### src/rtl/tl_pkg.sv
// Shared encodings for the timed two-road traffic light controller:
// lamp codes, state codes and the state-to-lamp decode.
package tl_pkg;

  localparam logic [1:0] L_GREEN  = 2'b00;
  localparam logic [1:0] L_YELLOW = 2'b01;
  localparam logic [1:0] L_RED    = 2'b10;
  localparam logic [1:0] L_LEFT   = 2'b11;

  typedef enum logic [2:0] {
    AG  = 3'd0,
    AY  = 3'd1,
    AL  = 3'd2,
    ALY = 3'd3,
    BG  = 3'd4,
    BY  = 3'd5,
    BL  = 3'd6,
    BLY = 3'd7
  } state_t;

  // Returns {La, Lb}; every entry keeps at least one road red.
  function automatic logic [3:0] lamp_decode(input state_t s);
    logic [3:0] lamps;
    lamps = {L_GREEN, L_RED};
    case (s)
      AG:       lamps = {L_GREEN,  L_RED};
      AY, ALY:  lamps = {L_YELLOW, L_RED};
      AL:       lamps = {L_LEFT,   L_RED};
      BG:       lamps = {L_RED,    L_GREEN};
      BY, BLY:  lamps = {L_RED,    L_YELLOW};
      BL:       lamps = {L_RED,    L_LEFT};
      default:  lamps = {L_GREEN,  L_RED};
    endcase
    return lamps;
  endfunction

endpackage

### src/rtl/tl_phase_timer.sv
// Phase timer: counts cycles spent in the current phase, restarts at 0 on
// a phase change and holds at all-ones instead of wrapping.
module tl_phase_timer #(
  parameter int CNT_W = 4
) (
  input  logic             clk,
  input  logic             reset_n,
  input  logic             clear,
  output logic [CNT_W-1:0] phase_cnt
);

  always_ff @(posedge clk or negedge reset_n) begin
    if (!reset_n) begin
      phase_cnt <= '0;
    end else if (clear) begin
      phase_cnt <= '0;
    end else if (phase_cnt != {CNT_W{1'b1}}) begin
      phase_cnt <= phase_cnt + 1'b1;
    end
  end

endmodule

### src/rtl/tl_cntr_param.sv
// Two-road traffic light controller with demand-driven protected left turns
// and per-phase minimum/maximum green timing. Rests in green on road A.
module tl_cntr_param
  import tl_pkg::*;
#(
  parameter int YELLOW_CYC = 2,
  parameter int MIN_GREEN  = 3,
  parameter int MAX_GREEN  = 8,
  parameter int CNT_W      = 4
) (
  input  logic             clk,
  input  logic             reset_n,
  input  logic             Ta,
  input  logic             Tb,
  input  logic             Tal,
  input  logic             Tbl,
  output logic [1:0]       La,
  output logic [1:0]       Lb,
  output logic [2:0]       phase,
  output logic [CNT_W-1:0] phase_cnt
);

  localparam logic [CNT_W-1:0] MIN_LIM = CNT_W'(MIN_GREEN - 1);
  localparam logic [CNT_W-1:0] MAX_LIM = CNT_W'(MAX_GREEN - 1);
  localparam logic [CNT_W-1:0] YEL_LIM = CNT_W'(YELLOW_CYC - 1);

  state_t state;
  state_t state_next;
  logic   min_ok;
  logic   max_hit;
  logic   yel_done;
  logic   other_dem;

  assign min_ok    = (phase_cnt >= MIN_LIM);
  assign max_hit   = (phase_cnt >= MAX_LIM);
  assign yel_done  = (phase_cnt == YEL_LIM);
  assign other_dem = Tb | Tbl | Tal;

  always_comb begin
    state_next = state;
    case (state)
      AG:  if (min_ok && other_dem && (!Ta || max_hit)) state_next = AY;
      AY:  if (yel_done) state_next = Tal ? AL : BG;
      AL:  if (min_ok && (!Tal || max_hit)) state_next = ALY;
      ALY: if (yel_done) state_next = BG;
      // BG always hands back toward A once its own demand is served.
      BG:  if (min_ok && (!Tb || max_hit)) state_next = BY;
      BY:  if (yel_done) state_next = Tbl ? BL : AG;
      BL:  if (min_ok && (!Tbl || max_hit)) state_next = BLY;
      BLY: if (yel_done) state_next = AG;
      default: state_next = AG;
    endcase
  end

  // Lamps are registered from the next state so they always track the state register.
  always_ff @(posedge clk or negedge reset_n) begin
    if (!reset_n) begin
      state <= AG;
      La    <= L_GREEN;
      Lb    <= L_RED;
    end else begin
      state    <= state_next;
      {La, Lb} <= lamp_decode(state_next);
    end
  end

  assign phase = state;

  tl_phase_timer #(
    .CNT_W(CNT_W)
  ) u_timer (
    .clk      (clk),
    .reset_n  (reset_n),
    .clear    (state_next != state),
    .phase_cnt(phase_cnt)
  );

endmodule

### config.mk
export PLATFORM = asap7
export DESIGN_NAME = tl_cntr_param
export DESIGN_NICKNAME = d
export VERILOG_FILES = /design/src/rtl/tl_pkg.sv /design/src/rtl/tl_phase_timer.sv /design/src/rtl/tl_cntr_param.sv
export SDC_FILE = /design/constraint.sdc
export NUM_CORES = 1
export LEC_CHECK = 0
export BUFFER_PORTS_ARGS = -buffer_cell BUFx2_ASAP7_75t_R
export CAP_MARGIN = 10
export CORE_MARGIN = 1
export CORE_UTILIZATION = 40
export CORNER = WC
export CTS_CLUSTER_SIZE = 8
export DETAILED_ROUTE_END_ITERATION = 10
export GPL_TIMING_DRIVEN = 0
export PLACE_DENSITY = 0.75
export RECOVER_POWER = 25
export SETUP_SLACK_MARGIN = 20.0
export SYNTH_ARGS = -nofsm -noshare
export SYNTH_HDL_FRONTEND = slang
export SYNTH_SLANG_ARGS = --single-unit
### constraint.sdc
# times in ps, capacitances in fF
create_clock -name clk -period 450 [get_ports clk]
set_input_delay 90 -clock clk [delete_from_list [all_inputs] [get_ports clk]]
set_output_delay 90 -clock clk [all_outputs]
set_load 2 [all_outputs]
Word level (Yosys, flattened, before mapping)
Memory sizes are Yosys's and may differ from the RTL's. A register that Yosys moved wholly into a read port is not among the register bits. Cells that the tools add are included.

Input bits: 6. Memories: 1. Output and inout bits: 11. Bits in registers: 7. ROM bits: 32.

Multiplexer cells: 13. Order comparisons: 2. $add $sub $neg: 1. Bitwise gates (word level): 2. Equal/unequal tests: 10. Reduce and logical (&&, ||, !) cells: 16.

Memory list: (name not given) (depth 8, width 4, rd ports 1, clocked after Yosys merged registers in 1, write ports 0, RTL line tl_pkg.sv:25) `case (s)`.

Operator list (count): $mux W3 (10); $pmux W3 S8 (1); $eq A3 B3 Y1 const B (4); $mux W4 (2); $eq A3 B2 Y1 const B (2); $logic_and A1 B1 Y1 (5); $logic_not A1 Y1 (5); $add A4 B1 Y4 const B (1); $eq A4 B1 Y1 const B (1); $ge A4 B2 Y1 const B (1); $ge A4 B3 Y1 const B (1); $logic_or A1 B1 Y1 (4); $ne A4 B4 Y1 const B (1); $eq A3 B1 Y1 const B (1); $logic_not A3 Y1 (1); $ne A3 B3 Y1 (1); $or A1 B1 Y1 (2); $reduce_bool A2 Y1 (1).

Longest topological paths before layout
Gate-level depths: netlist (run 1).

Depth in word-level cells: 8. Mapped depth: 7. Mapped depth without buffers: 6.

Cells and area by module
From an unflattened synthesis (run 1), not the netlist that was laid out.

Cells, all modules: 84. Area total of the unflattened synthesis: 11.358 sq um.

Modules (own cells, without submodules): tl_cntr_param (area an instance 8.398 sq um, seq. area each 2.654 sq um, cells an instance 64, times used 1); tl_phase_timer (area an instance 2.960 sq um, seq. area each 1.516 sq um, cells an instance 20, times used 1).

Least setup slack after synthesis (run 1)
OpenSTA, ideal clock, no wires.

Path kind: reg-to-reg. Start point: register state[2], in the netlist phase[2]. End point: register La[1]. Cell stages (with the launch flop): 7. Path buffers: 1. Setup slack: 68.1 ps. Library setup time: 36.6 ps. Data required time: 413.4 ps. Arrival time: 345.2 ps. Cell sequence: DFFASRHQNx1 > INVx3 > OA211x2 > OR3x1 > AO32x1 > BUFx6f > OAI21x1.

Cells in the longest elaborated chain, start to end: 2.

Ends and longest elaborated chain: from (decl) (RTL line tl_cntr_param.sv:27) `state_t state;`; from (signal assigned) (RTL line tl_cntr_param.sv:62) `state <= state_next;`; $eq A3 B3 Y1 (tied with other cells) (RTL line tl_cntr_param.sv:41) `case (state)`; $pmux W3 S8 (*) (RTL line tl_cntr_param.sv:41); net state_next[0] (RTL line tl_cntr_param.sv:28) `state_t state_next;`; to (decl) (RTL line tl_cntr_param.sv:17) `output logic [1:0] La,`.

Mark *: on every way through the listed nets, which the timed path passes. The rest lies on a longest branch. A chain may end at the register's enable or synchronous reset.

Final worst setup path (run 1)
Start point: register state[2], in the netlist phase[2]. End point: register u_timer.phase_cnt[2].

Cells in the longest elaborated chain, start to end: 4.

Ends and longest elaborated chain: $eq A3 B3 Y1 (tied with other cells) (RTL line tl_cntr_param.sv:41); $pmux W3 S8 (RTL line tl_cntr_param.sv:41); $ne A3 B3 Y1 (*) (RTL line tl_cntr_param.sv:74) `.clear (state_next != state),`; $mux W4 or $reduce_bool A2 Y1 (tied branches); to (signal assigned) (RTL line tl_phase_timer.sv:18) `phase_cnt <= phase_cnt + 1'b1;`; to (decl) (RTL line tl_phase_timer.sv:9) `output logic [CNT_W-1:0] phase_cnt`.

Mark *: on every way between the ends. The rest lies on a longest branch, timed or not.

==> results of run 1 <==
-- where the power goes --
part	internal (uW)	switching [uW]
sequential	31.1	4.09
combinational	17.4	19.4
clock	12.6	7.90
-- cells by family after synthesis --
kind of cell | synth area share (%)
simple gates | 18.2
other cells | 0.495
buf+inv | 13.5
flops | 47.2
compound gates | 20.6
-- cell type report --
class                      instances  area (sq um)  area share [%]
multi-input combinational         34          3.43            28.9
sequential                        11          4.17            35.2
tap                               34         0.991            8.36
inverter                          17         0.831            7.01
clock buffer                       4         0.423            3.57
tie                               11         0.481            4.06
timing repair buffer              16          1.17            9.84
buffer                             3         0.365            3.08
-- final timing paths --
kind	from	end	slack (ps)
hold / removal	reset_n	La[0]	28
setup / recovery	phase[2]	u_timer.phase_cnt[2]	49
hold reg to reg	u_timer.phase_cnt[0]	u_timer.phase_cnt[0]	131
min in group clk	Tal	La[1]	106
max in group asynchronous	reset_n	Lb[1]	373
setup reg to reg	phase[2]	u_timer.phase_cnt[2]	49
-- worst max-delay path, cell delays in order (launching register included) --
cell and delay (ps):
DFFASRHQNx1 132, OA211x2 82, OR3x1 52, NAND2x1 36, OA211x2 45, BUFx2 26
-- stage by stage --
step	cells	instance area, sq um	util (%)	total power [uW]
floorplan	76	9.27	-	62.4
global placement	126	11.4	53.6	72.8
detailed placement	126	11.4	53.6	73.0
CTS	130	11.9	55.6	93.3
global route	130	11.9	55.6	95.8
finish	130	11.9	55.6	92.6
-- registers in the layout, summed over array words and instances (netlist names) --
name / flops
u_timer.phase_cnt: 4
phase: 3
La: 2
Lb: 2
-- synth_stat cells (all sizes together) --
master	n	area (sq um)
NAND3	1	0.160
OR2	2	0.175
AO32	1	0.117
OR5	1	0.131
NOR2	2	0.175
OR3	5	0.437
AO21	5	0.437
NAND2	3	0.262
TIEHI	1	0.0437
INV	17	0.831
BUF	3	0.365
OAI21	2	0.233
OA211	3	0.350
AND2	1	0.0875
DFFASRHQN	11	4.17
AND3	2	0.175
AOI211	1	0.175
OA21	5	0.510
-- routing by layer --
| metal | global-route usage (%) | part of all wire [%] | up-vias |
|---|---|---|---|
| M1 | - | - | 259 |
| M2 | 8.16 | 32 | 350 |
| M3 | 8.93 | 49 | 30 |
| M4 | 2.04 | 10 | 15 |
| M5 | 2.79 | 7.8 | 0 |
| M6 | 0 | 0 | 0 |
| M7 | 0 | 0 | - |
==> impl_metrics.toml, run 1 <==
[floorplanning]
die_h_um = 6.70
row_count = 17
die_area_sq_um = 44.9
io-pin-count = 17
core_area_sq_um = 21.3
initial_core_util_pct = 41.4
die_w_um = 6.70

[detailed_routing]
firstDrtPassIters = 4
num_vias = 654
drc_errors = 0
postRouteAntennaNets = 0
drt_iter0_markers = 18
m3_length_um = 75
routedLengthm2_um = 49
routed_via_density = 5.03
dr_wl_m4_um = 16
wl_um = 153
avgRoutedWirePerCell_um = 1.18

[logic_synthesis]
ys_seq_elements = 11
avgSynthCellArea_sq_um = 0.134
netlist_area_sq_um = 8.84
synth_cell_types = 21
synth_warnings = 1
synth_cells = 66
yosysSeqAreaShare_pct = 47.2

[cells_and_area]
diodes = 0
layout_common_cells = "BUFx2, INVx1, DFFASRHQNx1, TIEHIx1"
fin_nets = 103
fillCellCount = 120
area_delta_synth_final_pct = 34.2
final_common_cell = "BUFx2"
drive_gt1_share_pct = 41.7

[sta]
setup_viol = 0
finalHoldViolCount = 0
max_freq_mhz = 2500
fin_ws_ps = 49.3
fin_skew_ps = 4.14
tightest_slew_ps = 100
drv_slew = 0
fin_setup_tns_ps = 0
hold_ws_ps = 27.9
fin_crit_ps = 401
rsz0062_at_grt = "no"
slew_headroom_pct = 68.7
finalCritPeriodShare_pct = 89.0

[clock_network]
clockRootBuffer = "BUFx2"
clock_latency_ps = 60
holdBufCountCts = 0
cts_num_sinks = 11
cts_buffers = 3
post_cts_resized = 0
postCtsSetupBuffers = 0
cts_tree = "done"
path_clk_slew_ps = 34
clk_path_buf_depth = 2
htree_levels = 1

[worst_setup_path]
crit_type = "register to register"
worst_ep_required_time_ps = 482
worstPathArrival_ps = 433
crit_path_start_kind = "register"
setup.worst_path.end_class = "register"
crit_fanout = 6
r2r_cells = 5

[pwr]
p_per_area_nw_per_um2 = 7810
p_leak_uw = 0.122
ir_worst_vdd_uv = 1860

[global_routing]
grt_overflow = 0
grt_util_all_layers_pct = 4.43
grt_pass1_wl_um = 244
grt_pass1_vias = 635
grt_start_max_net_pins = 12

[hold_path]
hp-class = "input port to async pin"

[run_status]
status = "finished, final reports clean"

[job]
max_cap_viol_count = 0

[placed_design]
dp_worst_setup_slack_ps = 53.8
gp_congestion = 0.497
dp_hpwl_um = 122
port_buffers = 16
(Power assumes the default switching activity.)
==> run 2, diff against run 1 <==
CORE_UTILIZATION = 51   (was 40)
PLACE_DENSITY = 0.88   (was 0.75)
==> impl_metrics.toml, run 2 (synthesis gave the netlist of run 1 again) <==
[floorplanning]
row_count = 15
initial_core_util_pct = 53.2
die_h_um = 6.16
die_w_um = 6.16
io-pin-count = 17
core_area_sq_um = 16.6
die_area_sq_um = 38.0

[worst_setup_path]
setup.worst_path.end_class = "register"
r2r_start = "phase[2]"
crit_type = "register to register"
worst_ep_required_time_ps = 479
critical_path.startpoint = "phase[2]"
reg2reg_to = "u_timer.phase_cnt[2]"
r2r_cells = 5
worstPathArrival_ps = 431
crit_end = "u_timer.phase_cnt[2]"
crit_fanout = 6
crit_path_start_kind = "register"
rrSetupSlack_ps = 48

[pwr]
internal_power_uw = 61.1
p_switching_uw = 30.6
clkPwrFrac_pct = 21.8
p_per_area_nw_per_um2 = 7820
p_comb_share_pct = 40.0
p_leak_uw = 0.122
ir_worst_vdd_uv = 1870
swShare_pct = 33.4
p_seq_share_pct = 38.3
total_power_uw = 91.8

[detailed_routing]
drc_errors = 0
avgRoutedWirePerCell_um = 1.11
dr_wl_m4_um = 13
num_vias = 648
m3_length_um = 75
firstDrtPassIters = 2
postRouteAntennaNets = 0
routedLengthm2_um = 42
routed_via_density = 5.14
wl_um = 140
drt_iter0_markers = 21

[hold_path]
hp-class = "input port to async pin"

[sta]
tightest_slew_ps = 99.6
setup_viol = 0
finalCritPeriodShare_pct = 89.4
fin_crit_ps = 402
slew_headroom_pct = 68.9
rsz0062_at_grt = "no"
drv_slew = 0
fin_setup_tns_ps = 0
finalHoldViolCount = 0
fin_skew_ps = 5.74
max_freq_mhz = 2490
hold_ws_ps = 27.0

[clock_network]
clk_path_buf_depth = 2
clockRootBuffer = "BUFx2"
post_cts_resized = 0
cts_buffers = 3
postCtsSetupBuffers = 0
cts_tree = "done"
htree_levels = 1
holdBufCountCts = 0
cts_num_sinks = 11
clock_latency_ps = 60
path_clk_slew_ps = 34

[placed_design]
gp_congestion = 0.509
dp_hpwl_um = 115
port_buffers = 16

[cells_and_area]
regMostFlops = "u_timer.phase_cnt"
largest_register_ffs = 4
diodes = 0
area_delta_synth_final_pct = 32.8
fin_nets = 103
drive_gt1_share_pct = 41.7
final_common_cell = "BUFx2"
layout_common_cells = "BUFx2, INVx1, DFFASRHQNx1, TIEHIx1"

[global_routing]
grt_util_all_layers_pct = 5.10
grt_start_max_net_pins = 12
grt_overflow = 0
grt_pass1_vias = 621
grt_pass1_wl_um = 232

[job]
max_cap_viol_count = 0

[run_status]
status = "finished, final reports clean"
## run 2: cell counts in the layout (fill, tap and decap cells not counted)
No cell type changed its count.
## run 2: metrics by stage
step                      util (%)  setup WS (ps)  std cells  cell area (sq um)
after CTS                     70.6           50.4        126               11.7
final                         70.6           47.8        126               11.7
after floorplan                  -           68.1         76               9.27
after global placement        68.1           55.3        122               11.3
after global routing          70.6           41.5        126               11.7
after detailed placement      68.1           55.2        122               11.3
## run 2: worst min-delay path by stage
stage                     startpoint  endpoint  slack (ps)  cells past startpoint
after floorplan              reset_n     Lb[1]          47                      0
after detailed placement     reset_n     La[1]          99                      1
after global placement       reset_n     La[1]          99                      1
after global routing         reset_n     La[1]          25                      1
after CTS                    reset_n     La[1]          27                      1
final                        reset_n     La[1]          27                      1
## run 2: critical path: stages, from the launching register on
cell and delay (ps):
DFFASRHQNx1 132, OA211x2 82, OR3x1 52, NAND2x1 34, OA211x2 44, BUFx2 26
## run 2: per-layer routing
layer  global-route usage (%)  vias up  part of all wire (%)
M7                          0        -                     0
M6                          0        0                     0
M5                       2.18        0                   6.4
M4                       3.55       14                   9.3
M3                       10.8       33                    54
M2                       8.53      342                    30
M1                          -      259                     -
## run 2: final cells by class
cell class                 count  area (sq um)
inverter                      17         0.831
tap                           30         0.875
timing repair buffer          16          1.17
clock buffer                   4         0.423
sequential                    11          4.17
tie                           11         0.481
fill                          82          4.88
buffer                         3         0.365
multi-input combinational     34          3.43
## run 2: power by group through the flow
| stage | combinational (uW) | clock, uW | sequential [uW] |
|---|---|---|---|
| finish | 36.7 | 20.0 | 35.1 |
| CTS | 36.9 | 20.1 | 35.2 |
| global route | 38.3 | 20.8 | 35.4 |
| global placement | 36.6 | 0 | 35.8 |
| detailed placement | 36.9 | 0 | 35.8 |
| floorplan | 26.9 | 0 | 35.5 |
==> run 3, diff against run 2 <==
CELL_PAD_IN_SITES_DETAIL_PLACEMENT = 2   (was not set)
CELL_PAD_IN_SITES_GLOBAL_PLACEMENT = 2   (was not set)
CORE_UTILIZATION = 35   (was 51)
PLACE_DENSITY = 0.93   (was 0.88)
clock period = 480 ps   (was 450 ps; I/O delays follow)
==> impl_metrics.toml, run 3 (synthesis gave the netlist of run 1 again) <==
[floorplanning]
die_area_sq_um = 49.3
die_h_um = 7.02
row_count = 18
die_w_um = 7.02
io-pin-count = 17
core_area_sq_um = 24.1
initial_core_util_pct = 36.6

[clock_network]
cts_buffers = 3
cts_num_sinks = 11
holdBufCountCts = 0
postCtsSetupBuffers = 0
post_cts_resized = 0
clock_latency_ps = 60
path_clk_slew_ps = 32
clockRootBuffer = "BUFx2"
clk_path_buf_depth = 2
cts_tree = "done"
htree_levels = 1

[cells_and_area]
layout_common_cells = "BUFx2, INVx1, DFFASRHQNx1, TIEHIx1"
layout.cells.non_filler = 132
area_delta_synth_final_pct = 33.3
regMostFlops = "u_timer.phase_cnt"
final_common_cell = "BUFx2"
final_area_sq_um = 11.8
fin_nets = 103
largest_register_ffs = 4
final_util_pct = 48.8
drive_gt1_share_pct = 41.7
diodes = 0

[pwr]
p_leak_uw = 0.119
swShare_pct = 36.1
p_comb_share_pct = 42.6
p_per_area_nw_per_um2 = 6930
p_switching_uw = 29.4
internal_power_uw = 52.0
ir_worst_vdd_uv = 2230
clkPwrFrac_pct = 16.7
total_power_uw = 81.6
p_seq_share_pct = 40.7

[worst_setup_path]
worstPathArrival_ps = 430
crit_type = "register to register"
r2r_start = "u_timer.phase_cnt[1]"
cp_slowest_cell = "DFFASRHQNx1"
worst_ep_required_time_ps = 512
crit_path_start_kind = "register"
crit_top_cell = "AO21x1"
path_cells = "NAND3x1, OR3x1, AO21x1, AO21x1, INVx2, OA21x2"
critical_path.startpoint = "u_timer.phase_cnt[1]"
crit_fanout = 5
rrSetupSlack_ps = 81
setup.worst_path.end_class = "register"
cpPeakStageDelay_ps = 117
reg2reg_to = "Lb[0]"
r2r_cells = 6

[detailed_routing]
drt_iter0_markers = 5
routed_via_density = 4.90
postRouteAntennaNets = 0
drc_errors = 0
firstDrtPassIters = 2
num_vias = 647
wl_um = 169
avgRoutedWirePerCell_um = 1.28

[run_status]
status = "finished, final reports clean"

[sta]
finalCritPeriodShare_pct = 83.1
max_freq_mhz = 2510
fin_crit_ps = 399
rsz0062_at_grt = "no"
drv_slew = 0
fin_setup_tns_ps = 0
slew_headroom_pct = 67.9
setup_viol = 0
tightest_slew_ps = 103
fin_skew_ps = 4.04
finalHoldViolCount = 0

[global_routing]
grt_util_all_layers_pct = 4.66
grt_use_m3_pct = 9.51
use_m2_pct = 8.63
gr-usage-m4_pct = 2.02
grt_most_used_layer = "M3"
grt_start_max_net_pins = 12
grt_pass1_wl_um = 289
grt_pass1_vias = 689
grt_overflow = 0

[placed_design]
port_buffers = 16
dpl.cell_count = 128
gp_congestion = 0.493
dp_hpwl_um = 143
placed_area_sq_um = 11.5

[hold_path]
hp-class = "input port to async pin"

[job]
max_cap_viol_count = 0
run 3: per-layer routing:
layer | part of all wire (%) | wire [um]
M7 | 0 | 0
M2 | 36 | 60
M4 | 5.3 | 9
M6 | 0 | 0
M3 | 51 | 87
M5 | 6.5 | 11
run 3: worst max-delay path, delay by kind of cell (launching register included):
family | cells | cell delay, ps
AND/OR/NAND/NOR | 2 | 108
buffers and inverters | 1 | 25
flip-flops | 1 | 117
AO/OA/AOI/OAI | 3 | 120
run 3: metrics by stage:
stage / hold WS, ps / setup slack [ps]
2_1_floorplan: 53.2 / 98.1
3_3_place_gp: 105 / 83.9
3_5_place_dp: 106 / 85.0
4_1_cts: 34.1 / 81.0
5_1_grt: 30.4 / 68.8
6_report: 34.2 / 81.3
run 3: power groups by stage:
| stage | clock, uW | sequential, uW | combinational [uW] |
|---|---|---|---|
| after global routing | 14.7 | 33.5 | 36.6 |
| final | 13.6 | 33.2 | 34.8 |
| after CTS | 13.7 | 33.2 | 35.2 |
| after global placement | 0 | 33.7 | 34.6 |
| after floorplan | 0 | 33.2 | 25.3 |
| after detailed placement | 0 | 33.6 | 35.2 |
run 3: how the worst max path moves through the flow:
stage,endpoint,slack (ps)
2_1_floorplan,La[1],98
3_3_place_gp,La[1],84
3_5_place_dp,Lb[0],85
4_1_cts,Lb[0],81
5_1_grt,Lb[0],69
6_report,Lb[0],81
run 3: final cells by class:
| class | count | area (sq um) |
|---|---|---|
| buffer | 3 | 0.365 |
| clock buffer | 4 | 0.292 |
| fill | 188 | 12.4 |
| timing repair buffer | 16 | 1.17 |
| multi-input combinational | 34 | 3.43 |
| tap | 36 | 1.05 |
| tie | 11 | 0.481 |
| inverter | 17 | 0.831 |
| sequential | 11 | 4.17 |
